### src/rtl/cfa_pkg.sv
// Shared definitions for the CFA frame-scan path: default geometry,
// Bayer phase encodings and the scan sequencer state encoding.
package cfa_pkg;

  localparam int unsigned CFA_WIDTH  = 256;
  localparam int unsigned CFA_HEIGHT = 512;
  localparam int unsigned CFA_ADDR_W = 17;

  typedef enum logic [1:0] {
    CFA_R  = 2'b00,
    CFA_GR = 2'b01,
    CFA_GB = 2'b10,
    CFA_B  = 2'b11
  } cfa_phase_e;

  typedef enum logic [1:0] {
    S_IDLE  = 2'b00,
    S_RUN   = 2'b01,
    S_DRAIN = 2'b10,
    S_DONE  = 2'b11
  } scan_state_e;

endpackage

### src/rtl/cfa_rc_counter.sv
// Raster row/column counter: column wraps into row, and it parks on the last
// pixel instead of wrapping to the start of the frame.
module cfa_rc_counter #(
  parameter int unsigned WIDTH  = 256,
  parameter int unsigned HEIGHT = 512,
  parameter int unsigned COL_W  = 8,
  parameter int unsigned ROW_W  = 9
) (
  input  logic             clk,
  input  logic             rst,
  input  logic             en,
  input  logic             clr,
  output logic [ROW_W-1:0] row,
  output logic [COL_W-1:0] col,
  output logic             last
);

  logic col_end;

  assign col_end = (col == COL_W'(WIDTH - 1));
  assign last    = col_end && (row == ROW_W'(HEIGHT - 1));

  always_ff @(posedge clk or negedge rst) begin
    if (!rst) begin
      row <= '0;
      col <= '0;
    end else if (clr) begin
      row <= '0;
      col <= '0;
    end else if (en && !last) begin
      if (col_end) begin
        col <= '0;
        row <= row + ROW_W'(1);
      end else begin
        col <= col + COL_W'(1);
      end
    end
  end

endmodule

### src/rtl/cfa_scan_ctrl.sv
// Frame-scan sequencer: walks pixel memory in raster order under a
// start/busy/done handshake and emits sideband tags aligned to RAM read data.
module cfa_scan_ctrl
  import cfa_pkg::*;
#(
  parameter int unsigned WIDTH  = CFA_WIDTH,
  parameter int unsigned HEIGHT = CFA_HEIGHT,
  parameter int unsigned ADDR_W = CFA_ADDR_W,
  parameter int unsigned COL_W  = $clog2(WIDTH),
  parameter int unsigned ROW_W  = $clog2(HEIGHT),
  parameter logic [1:0]  BAYER  = CFA_R
) (
  input  logic              clk,
  input  logic              rst,
  input  logic              start,
  input  logic              abort,
  input  logic              hold,
  output logic              mem_en,
  output logic [ADDR_W-1:0] mem_addr,
  output logic              tag_valid,
  output logic [ROW_W-1:0]  tag_row,
  output logic [COL_W-1:0]  tag_col,
  output logic [1:0]        tag_phase,
  output logic              tag_sof,
  output logic              tag_eof,
  output logic              tag_sol,
  output logic              tag_eol,
  output logic              busy,
  output logic              done
);

  scan_state_e      state;
  logic [ROW_W-1:0] row;
  logic [COL_W-1:0] col;
  logic             last;
  logic             issue;
  logic             cnt_clr;

  assign issue    = (state == S_RUN) && !hold;
  assign cnt_clr  = abort || (state != S_RUN);
  assign mem_en   = issue;
  assign mem_addr = ADDR_W'({row, col});
  assign busy     = (state != S_IDLE);
  // An abort landing in DONE retracts the pulse so an aborted frame never reports done.
  assign done     = (state == S_DONE) && !abort;

  cfa_rc_counter #(
    .WIDTH (WIDTH),
    .HEIGHT(HEIGHT),
    .COL_W (COL_W),
    .ROW_W (ROW_W)
  ) u_rc (
    .clk (clk),
    .rst (rst),
    .en  (issue),
    .clr (cnt_clr),
    .row (row),
    .col (col),
    .last(last)
  );

  always_ff @(posedge clk or negedge rst) begin
    if (!rst) begin
      state <= S_IDLE;
    end else if (abort) begin
      state <= S_IDLE;
    end else begin
      case (state)
        S_IDLE:  if (start) state <= S_RUN;
        S_RUN:   if (issue && last) state <= S_DRAIN;
        S_DRAIN: state <= S_DONE;
        S_DONE:  state <= S_IDLE;
        default: state <= S_IDLE;
      endcase
    end
  end

  // Tags capture the issuing address so they line up with 1-cycle RAM latency.
  always_ff @(posedge clk or negedge rst) begin
    if (!rst) begin
      tag_valid <= 1'b0;
      tag_row   <= '0;
      tag_col   <= '0;
      tag_phase <= '0;
      tag_sof   <= 1'b0;
      tag_eof   <= 1'b0;
      tag_sol   <= 1'b0;
      tag_eol   <= 1'b0;
    end else begin
      tag_valid <= issue && !abort;
      if (issue && !abort) begin
        tag_row   <= row;
        tag_col   <= col;
        tag_phase <= {row[0], col[0]} ^ BAYER;
        tag_sof   <= (row == '0) && (col == '0);
        tag_eof   <= last;
        tag_sol   <= (col == '0);
        tag_eol   <= (col == COL_W'(WIDTH - 1));
      end
    end
  end

endmodule

### config.mk
export PLATFORM = ihp-sg13g2
export DESIGN_NAME = cfa_scan_ctrl
export DESIGN_NICKNAME = d
export VERILOG_FILES = /design/src/rtl/cfa_pkg.sv /design/src/rtl/cfa_rc_counter.sv /design/src/rtl/cfa_scan_ctrl.sv
export SDC_FILE = /design/constraint.sdc
export NUM_CORES = 1
export LEC_CHECK = 0
export BUFFER_PORTS_ARGS = -buffer_cell sg13g2_buf_2
export CAP_MARGIN = 20
export CORE_MARGIN = 25
export CORE_UTILIZATION = 40
export CTS_CLUSTER_DIAMETER = 150
export DETAILED_ROUTE_END_ITERATION = 10
export SLEW_MARGIN = 20
export SYNTH_ARGS = -nofsm -noshare
export SYNTH_HDL_FRONTEND = slang
export SYNTH_HIERARCHICAL = 1
export SYNTH_SLANG_ARGS = --single-unit
### constraint.sdc
create_clock -name clk -period 1.5 [get_ports clk]
set_input_delay 0.3 -clock clk [delete_from_list [all_inputs] [get_ports clk]]
set_output_delay 0.3 -clock clk [all_outputs]
set_load 0.05 [all_outputs]
==> impl_results.md, run 1 <==
* H-Tree Depth at 3
* Flop pwr share at 71.5%
* Synth top area share at 56.5%
* Final Hold Fails at 0
* Sequential-to-total area share from yosys stat at 56.5%
* Wire per inst at 27.3 um
* Tap cell count at 0
* Worst hold slack at 211 ps
* Fmax at 761 MHz
* Critical Path End Type: register
* Max VDD drop at 3.17 mV
* Residual DRC at 0
* Pre-CTS setup slack at 99.1 ps
* Antenna diodes at 0
* # nets final at 264
* Synth area leader: dfrbpq_1
* Max Slew Vio Count at 0
* Number of fill cells at 498
* Leading cell types in the layout, fill and taps excluded: 53 x buf_2, 41 x dfrbpq_1, 23 x mux2_1
* CP cell instances: nor2_2, and2_1, and2_1, nand3_1, buf_1, o21ai_1, and3_1
* Cell Int Power at 1760 uW
* Placer congestion estimate at 0.494
* Most used cell, CP: and2_1
* Max_cap viols at 0
* First-pass GRT wire length at 11,300 um
* Synth-to-layout area growth at 20.0%
* Detailed placer's ending HPWL at 5530 um
* PwrDens at 492 nW/um^2
* Via Count at 1,580
* Worst slew margin at 90.0%
* Metal3 WL post-DR at 2970 um
* Die W at 144 um
* Clk slew on worst S/H paths at 50 ps
* Switch Pwr at 335 uW
* Fin cells at 264
* Slew @ Worst Pin at 251 ps
* Worst Path Arrival at 1430 ps
* CTS root buffer: buf_4
* Vias in the first global route at 1,622
* Port bufs at 48
* Hold Crit Class: input port to register
* Fraction of layout cells with a size suffix above 1 at 25.8%
* Worst-Skew Late Latency at 230 ps
* Syn_nets at 187
* Largest net degree at the start of global routing at 9
* Multi-input logic area at 1420 sq um
* Fin crit period at 1310 ps
* Crit-path max FO at 8
* Die ar. at 20,800 sq um
* Crit Path Class: register to register
* RSZ-0062 raised after global routing: false
* Gate power share at 5.2%
* Clock network power share at 23.3%
* Outcome: finished clean
* Pleak at 0.283 uW
* Top-Level Pins at 49
* Sw frac at 16.0%
* Gr usage total at 4.94%
* # clock sinks at 41
* Final number of setup-violating endpoints at 0
* Dpl cells at 248
* Critical Path Slowest Stage Cell: dfrbpq_1
* Max clock buf depth at 2
* WL Metal2 at 3980 um
* Commonest non-fill, non-tap cell in the layout: buf_2
* Largest cells by area after synthesis: dfrbpq_1 57%, mux2_1 12%, nand4_1 3.7%
* Number of vias per cell at 5.98
* Syn Inst Count at 182
* Final period util at 87.6%
* DRT iter0 DRCs at 95
* Total negative slack at 0 ps
* Crit path required time at 1610 ps
* Synth cell types at 29
* Synthesis Warnings at 4
* Initial antenna violation count at 0
* Iteration count of the initial detailed-routing pass at 4
* Synth Cell Area at 3550 sq um
* Chip height at 144 um
* Post_cts resized at 0
* Final wirelength at 7210 um
* FF/Latch Area at 2010 sq um
* Startpoint types: register
* Total setup buffers inserted after CTS at 0
* Initial Util at 41.9%
* R2R Setup Slk at 190 ps
* GRT overflow at 0
* Placed cell areas at 4100 sq um
* Core area at 8490 sq um
* CTS tree: done
* Fin area at 4260 sq um
* Metal4 wire length at 262 um
* Clock Skew at 4.62 ps
* Synth Area per Inst at 19.5 sq um
* # hold bufs at CTS at 0
* Row cnt at 24
* Max-fanout violation count at 0
* Yosys reg bits at 41
* CTS Buf Count at 9
* Max layer used: Metal4
* ANT nets after route at 0
* Worst setup margin at 185 ps
* Synth Flop Type: dfrbpq_1
* Slowest stage delay, CP at 240 ps
[cell usage after synthesis (2+ instances only)]
cell       n
a21oi_1   10
and2_1     6
and3_1     3
and4_1     3
buf_1      5
buf_8      2
dfrbpq_1  41
inv_1      7
mux2_1    23
nand2_1    6
nand2b_1   3
nand3_1    7
nand4_1   12
nor2_1    14
nor2b_1    6
nor3_1     7
nor4_1     5
o21ai_1   11
[worst paths after layout]
| path | startpoint | to | depth (start not counted) |
|---|---|---|---|
| worst max-delay path | state[1]$_DFFE_PN0P_ | u_rc/row[4]$_DFFE_PN0P_ | 7 |
| worst min-delay path | abort | state[1]$_DFFE_PN0P_ | 2 |
| worst max register to register | state[1]$_DFFE_PN0P_ | u_rc/row[4]$_DFFE_PN0P_ | 7 |
| worst min register to register | tag_sol$_DFFE_PN0P_ | tag_sol$_DFFE_PN0P_ | 2 |
| max in group asynchronous | rst | tag_row[6]$_DFFE_PN0P_ | 3 |
| min in group asynchronous | rst | state[0]$_DFFE_PN0P_ | 1 |
[stage by stage]
step                power (uW)  utilization [%]
detailed placement        1630             48.2
CTS                       2110             50.2
global route              2170             50.2
floorplan                 1580                -
finish                    2100             50.2
global placement          1630             48.2
[flip-flops by register name, indices dropped and copies added (netlist names)]
name and count:
tag_row 9, tag_valid 1, tag_sof 1, state 2, tag_sol 1, tag_eof 1
tag_eol 1, tag_col 8, u_rc/row 9, u_rc/col 8
[logic make-up after synthesis]
family          Yosys count  share of synthesized area, %
compound gates           22                          5.72
buf+inv                  15                          3.68
flops                    41                          56.5
mux                      23                          11.7
simple gates             81                          22.4
[layout make-up]
type                       count  area share, %
sequential                    41           47.1
multi-input combinational    126           33.2
timing repair buffer          74           14.9
clock buffer                   9           3.06
clock inverter                 7          0.894
inverter                       7          0.894
[routing by layer]
metal,track usage [%],vias up
Metal1,-,848
Metal2,13.1,693
Metal4,0,0
Metal3,7.36,39
Metal5,0,-
[worst max-delay path, delay by kind of cell, from the launching register on]
kind                   cells  cell delay, ps
buffers and inverters      1             140
flip-flops                 1             240
AO/OA/AOI/OAI              1             110
AND/OR/NAND/NOR            5             710
[power by group through the flow]
| stage | logic, uW | registers [uW] | clock network (uW) |
|---|---|---|---|
| after floorplan | 43.8 | 1540 | 0 |
| after global placement | 110 | 1520 | 0 |
| after detailed placement | 111 | 1520 | 0 |
| after CTS | 111 | 1500 | 504 |
| after global routing | 119 | 1500 | 555 |
| final | 110 | 1500 | 489 |
Power figures use the tool's default switching activity.
==> run 2: changes to the inputs <==
--- a/config.mk
+++ b/config.mk
@@ -11,6 +11,7 @@
 export CORE_UTILIZATION = 40
 export CTS_CLUSTER_DIAMETER = 150
 export DETAILED_ROUTE_END_ITERATION = 10
+export REMOVE_ABC_BUFFERS = 1
 export SLEW_MARGIN = 20
 export SYNTH_ARGS = -nofsm -noshare
 export SYNTH_HDL_FRONTEND = slang
==> impl_results.md, run 2 (synthesis gave the netlist of run 1 again) <==
* Outcome: finished clean (unchanged)
* CTS root buffer: buf_4 (unchanged)
* Max-fanout violation count at 0 (unchanged)
* Worst slew margin at 90.5% (was 90.0%)
* PwrDens at 493 nW/um^2 (was 492 nW/um^2)
* Detailed placer's ending HPWL at 5540 um (was 5530 um)
* HP Start: abort (unchanged)
* Commonest non-fill, non-tap cell in the layout: buf_2 (unchanged)
* Tap cell count at 0 (unchanged)
* Fraction of layout cells with a size suffix above 1 at 24.9% (was 25.8%)
* H-Tree Depth at 3 (unchanged)
* Number of fill cells at 493 (was 498)
* Final period util at 87.3% (was 87.6%)
* Iteration count of the initial detailed-routing pass at 4 (unchanged)
* Fmax at 763 MHz (was 761 MHz)
* Die ar. at 20,800 sq um (unchanged)
* # nets final at 265 (was 264)
* Fin area at 4270 sq um (was 4260 sq um)
* # clock sinks at 41 (unchanged)
* Largest net degree at the start of global routing at 9 (unchanged)
* Placer congestion estimate at 0.507 (was 0.494)
* R2R Setup Slk at 190 ps (about the same)
* CTS tree: done (unchanged)
* Worst Hold Depth at 2 (unchanged)
* Initial antenna violation count at 0 (unchanged)
* Residual DRC at 0 (unchanged)
* RSZ-0062 raised after global routing: false (unchanged)
* Final wirelength at 7250 um (was 7210 um)
* Synth-to-layout area growth at 20.1% (was 20.0%)
* Hold Crit Class: input port to register (unchanged)
* Placed cell areas at 4100 sq um (about the same)
* GRT overflow at 0 (unchanged)
* Max clock buf depth at 2 (unchanged)
* WHS Endpoint: state[1]$_DFFE_PN0P_ (unchanged)
* CTS Buf Count at 9 (unchanged)
* Top-Level Pins at 49 (unchanged)
* Chip height at 144 um (unchanged)
* FF/Latch Area at 2010 sq um (unchanged)
* Max Slew Vio Count at 0 (unchanged)
* Final number of setup-violating endpoints at 0 (unchanged)
* Clk slew on worst S/H paths at 40 ps (was 50 ps)
* First-pass GRT wire length at 11,600 um (was 11,300 um)
* Critical Path End Type: register (unchanged)
* Wire per inst at 27.4 um (was 27.3 um)
* Fin crit period at 1310 ps (about the same)
* Startpoint types: register (unchanged)
* RR Startpoint: u_rc/row[0]$_DFFE_PN0P_ (was state[1]$_DFFE_PN0P_)
* Pleak at 0.284 uW (was 0.283 uW)
* Leading cell types in the layout, fill and taps excluded: 51 x buf_2, 41 x dfrbpq_1, 24 x buf_1 (was 53 x buf_2, 41 x dfrbpq_1, 23 x mux2_1)
* Gr usage total at 4.92% (was 4.94%)
* Crit Path Class: register to register (unchanged)
* Total setup buffers inserted after CTS at 0 (unchanged)
* ANT nets after route at 0 (unchanged)
* Total negative slack at 0 ps (unchanged)
* Crit-path max FO at 7 (was 8)
* Max_cap viols at 0 (unchanged)
* Layout Utilization at 50.3% (was 50.2%)
* Initial Util at 41.9% (unchanged)
* Crit path required time at 1600 ps (was 1610 ps)
* Clock Skew at 7.58 ps (was 4.62 ps)
* Antenna diodes at 0 (unchanged)
* Max VDD drop at 2.46 mV (was 3.17 mV)
* Multi-input logic area at 1420 sq um (unchanged)
* Core area at 8490 sq um (unchanged)
* Slew @ Worst Pin at 239 ps (was 251 ps)
* Reg2Reg Capture Point: u_rc/col[3]$_DFFE_PN0P_ (was u_rc/row[4]$_DFFE_PN0P_)
* Row cnt at 24 (unchanged)
* Worst-Skew Late Latency at 230 ps (about the same)
* Die W at 144 um (unchanged)
* Vias in the first global route at 1,729 (was 1,622)
* Final Hold Fails at 0 (unchanged)
* # hold bufs at CTS at 0 (unchanged)
* Post_cts resized at 0 (unchanged)
* R2R depth at 6 (was 7)
* DRT iter0 DRCs at 103 (was 95)
* Via Count at 1,624 (was 1,580)
* Worst Path Arrival at 1410 ps (was 1430 ps)
* Largest regs: tag_row (9), u_rc/row (9) (unchanged)
* Number of vias per cell at 6.13 (was 5.98)
* Port bufs at 48 (unchanged)
## run 2: power breakdown
part           switching [uW]  internal [uW]
Clock                     261            234
Combinational            73.7           34.5
Sequential               7.13           1490
Total                     342           1760
## run 2: how the worst max path moves through the flow
stage	startpoint	endpoint	slack [ps]	cells after the start
6_report	u_rc/row[0]$_DFFE_PN0P_	u_rc/col[3]$_DFFE_PN0P_	190	6
5_1_grt	u_rc/row[0]$_DFFE_PN0P_	u_rc/col[0]$_DFFE_PN0P_	30	6
4_1_cts	u_rc/row[0]$_DFFE_PN0P_	u_rc/col[0]$_DFFE_PN0P_	170	6
3_5_place_dp	hold	u_rc/row[3]$_DFFE_PN0P_	80	7
3_3_place_gp	hold	u_rc/row[3]$_DFFE_PN0P_	140	7
2_1_floorplan	u_rc/row[1]$_DFFE_PN0P_	state[0]$_DFFE_PN0P_	9	6
## run 2: cell type report
class	count	area share, %
clock inverter	7	0.893
clock buffer	9	3.06
multi-input combinational	126	33.2
inverter	7	0.893
timing repair buffer	75	14.9
sequential	41	47.1
## run 2: through the flow
step | setup WS (ps) | instances | hold WS [ps] | power [uW]
2_1_floorplan | 8.69 | 174 | 332 | 1580
3_3_place_gp | 139 | 249 | 287 | 1630
3_5_place_dp | 84.0 | 249 | 288 | 1630
4_1_cts | 168 | 265 | 206 | 2120
5_1_grt | 25.0 | 265 | 190 | 2170
6_report | 190 | 265 | 217 | 2100
## run 2: worst max-delay path, cell delays in order, from the launching register on
cell and delay, ps:
dfrbpq_1 270, nand4_1 240, nor3_2 130, buf_1 160, buf_1 170, nand2_1 120
a21oi_1 100
## run 2: layer usage
metal   vias to the layer above  wire length, um  track usage, %
Metal3                       29             2870            6.83
Metal1                      846                -               -
Metal5                        -               24               0
Metal4                        2              110               0
Metal2                      747             4250            13.6
==> run 3: changes to the inputs <==
--- a/config.mk
+++ b/config.mk
@@ -7,7 +7,7 @@
 export LEC_CHECK = 0
 export BUFFER_PORTS_ARGS = -buffer_cell sg13g2_buf_2
 export CAP_MARGIN = 20
-export CORE_MARGIN = 25
+export CORE_MARGIN = 20
 export CORE_UTILIZATION = 40
 export CTS_CLUSTER_DIAMETER = 150
 export DETAILED_ROUTE_END_ITERATION = 10
@@ -15,5 +15,4 @@
 export SLEW_MARGIN = 20
 export SYNTH_ARGS = -nofsm -noshare
 export SYNTH_HDL_FRONTEND = slang
-export SYNTH_HIERARCHICAL = 1
 export SYNTH_SLANG_ARGS = --single-unit
==> impl_results.md, run 3 <==
* Fraction of layout cells with a size suffix above 1 at 24.4% (was 24.9%)
* Leading cell types in the layout, fill and taps excluded: 50 x buf_2, 41 x dfrbpq_1, 23 x mux2_1, 23 x buf_1, 17 x inv_1 (was 51 x buf_2, 41 x dfrbpq_1, 24 x buf_1)
* Fmax at 779 MHz (was 763 MHz)
* Most common library cells after synthesis: 41 x dfrbpq_1, 23 x mux2_1, 13 x nor2_1, 12 x a21oi_1, 12 x nor4_1 (was 41 x dfrbpq_1, 23 x mux2_1, 14 x nor2_1, 12 x nand4_1, 11 x o21ai_1)
* RSZ-0062 raised after global routing: false (unchanged)
* Max clock buf depth at 2 (unchanged)
* Final period util at 85.5% (was 87.3%)
* Synth Cell Area at 3480 sq um (was 3550 sq um)
* Metal3 WL post-DR at 3120 um (was 2870 um)
* Initial Util at 43.0% (was 41.9%)
* Synth area leader: dfrbpq_1 (unchanged)
* Largest net degree at the start of global routing at 9 (unchanged)
* Via Count at 1,547 (was 1,624)
* Crit-path max FO at 8 (was 7)
* Row cnt at 23 (was 24)
* Yosys reg bits at 41 (unchanged)
* Synth cell types at 24 (was 29)
* GRT overflow at 0 (unchanged)
* # hold bufs at CTS at 0 (unchanged)
* Slew @ Worst Pin at 337 ps (was 239 ps)
* Initial antenna violation count at 0 (unchanged)
* Antenna diodes at 0 (unchanged)
* Vias in the first global route at 1,628 (was 1,729)
* Worst Path Arrival at 1370 ps (was 1410 ps)
* Synth Flop Type: dfrbpq_1 (unchanged)
* Final Hold Fails at 0 (unchanged)
* Max-fanout violation count at 0 (unchanged)
* Detailed placer's ending HPWL at 5410 um (was 5540 um)
* Max VDD drop at 4.31 mV (was 2.46 mV)
* H-Tree Depth at 3 (unchanged)
* Pleak at 0.263 uW (was 0.284 uW)
* Metal4 wire length at 73 um (was 110 um)
* Tap cell count at 0 (unchanged)
* Crit path required time at 1590 ps (was 1600 ps)
* Max_cap viols at 0 (unchanged)
* Largest cells by area after synthesis: dfrbpq_1 58%, mux2_1 12%, nor4_1 3.8% (was dfrbpq_1 57%, mux2_1 12%, nand4_1 3.7%)
* # nets final at 262 (was 265)
* Gr usage total at 5.55% (was 4.92%)
* Wire per inst at 26.4 um (was 27.4 um)
* DRT iter0 DRCs at 71 (was 103)
* Synth Area per Inst at 19.3 sq um (was 19.5 sq um)
* Commonest non-fill, non-tap cell in the layout: buf_2 (unchanged)
* Count leader, synth: dfrbpq_1 (unchanged)
* Worst-Skew Late Latency at 230 ps (about the same)
* Total setup buffers inserted after CTS at 0 (unchanged)
* Final wirelength at 6910 um (was 7250 um)
* Final number of setup-violating endpoints at 0 (unchanged)
* Syn Inst Count at 180 (was 182)
* Clk slew on worst S/H paths at 40 ps (about the same)
* Number of vias per cell at 5.90 (was 6.13)
* Hold Crit Class: input port to register (unchanged)
* Synthesis Warnings at 1 (was 4)
* Total negative slack at 0 ps (unchanged)
* Post_cts resized at 0 (unchanged)
* Die W at 133 um (was 144 um)
* CTS tree: done (unchanged)
* Worst slew margin at 86.6% (was 90.5%)
* Port bufs at 48 (unchanged)
* Layout Utilization at 52.0% (was 50.3%)
* Placer congestion estimate at 0.507 (unchanged)
* ANT nets after route at 0 (unchanged)
* Number of fill cells at 466 (was 493)
* Fin crit period at 1280 ps (was 1310 ps)
* Largest regs: tag_row (9), u_rc.row (9) (was tag_row (9), u_rc/row (9))
* PwrDens at 496 nW/um^2 (was 493 nW/um^2)
* First-pass GRT wire length at 10,600 um (was 11,600 um)
* Synth-to-layout area growth at 21.0% (was 20.1%)
* Max Slew Vio Count at 0 (unchanged)
* Chip height at 133 um (was 144 um)
* Critical Path End Type: register (unchanged)
* CTS Buf Count at 9 (unchanged)
* Startpoint types: register (unchanged)
* Clock Skew at 4.54 ps (was 7.58 ps)
* # clock sinks at 41 (unchanged)
* Iteration count of the initial detailed-routing pass at 4 (unchanged)
* Top-Level Pins at 49 (unchanged)
* Outcome: finished clean (unchanged)
* CTS root buffer: buf_4 (unchanged)
* Die ar. at 17,800 sq um (was 20,800 sq um)
* Residual DRC at 0 (unchanged)
* Worst hold slack at 197 ps (was 217 ps)
* Crit Path Class: register to register (unchanged)
* Synth top area share at 57.7% (was 56.5%)
* Core area at 8100 sq um (was 8490 sq um)
* Sequential-to-total area share from yosys stat at 57.7% (was 56.5%)
* WL Metal2 at 3720 um (was 4250 um)
-- run 3: changes by cell type after synthesis, moves of 3 or more --
cell     before  now
inv_1         7   10
nand4_1      12    6
nor4_1        5   12
and3_1        3    0
or2_1         1    4
nor2b_1       6    3
-- run 3: cell families (layout without fill, tap and decap cells) --
kind of cell	after synthesis	after routing	synth area share, %
simple gates	75	75	20.4
flops	41	41	57.7
mux	24	24	12.6
compound gates	23	23	6.10
buf+inv	17	99	3.23
-- run 3: metal layers --
layer	up-vias	part of all wire (%)	global-route usage (%)
Metal1	830	-	-
Metal2	707	54	13.9
Metal3	10	45	8.89
Metal4	0	1.1	0.0268
Metal5	-	0	0
-- run 3: area by class of cell --
type	instances	area [sq um]	area share [%]
clock inverters	7	38.1	0.904
clock buffers	9	131	3.10
inverters	10	54.4	1.29
multi-input cells	122	1360	32.3
flip-flops and latches	41	2010	47.7
repair buffers	73	621	14.7
-- run 3: per-stage QoR --
step / power [uW] / worst slack (ps) / area (sq um) / std cells
after CTS: 2110 / 203 / 4210 / 262
after detailed placement: 1630 / 190 / 4040 / 246
final: 2090 / 217 / 4210 / 262
after floorplan: 1580 / 47.1 / 3420 / 173
after global routing: 2150 / 70.6 / 4210 / 262
after global placement: 1630 / 213 / 4040 / 246
-- run 3: power breakdown --
group | switching (uW) | internal (uW)
Sequential | 8.02 | 1490
Clock | 247 | 234
Combinational | 74.3 | 36.2
-- run 3: critical path, cell delays in order, from the launching register on --
cell,delay (ps)
dfrbpq_1,260
nand4_1,230
nor4_2,210
nand4_1,300
o21ai_1,140
-- run 3: worst paths after layout --
path                                               from                      end  slack (ps)  cells after the start
worst max-delay path            u_rc.row[4]$_DFFE_PN0P_      tag_eof$_DFFE_PN0P_         220                      4
worst min-delay path                              abort     state[1]$_DFFE_PN0P_         200                      2
worst max register to register  u_rc.row[4]$_DFFE_PN0P_      tag_eof$_DFFE_PN0P_         220                      4
worst min register to register      tag_sol$_DFFE_PN0P_      tag_sol$_DFFE_PN0P_         300                      2
max in group asynchronous                           rst   tag_row[6]$_DFFE_PN0P_         760                      3
min in group asynchronous                           rst  u_rc.row[7]$_DFFE_PN0P_         290                      1
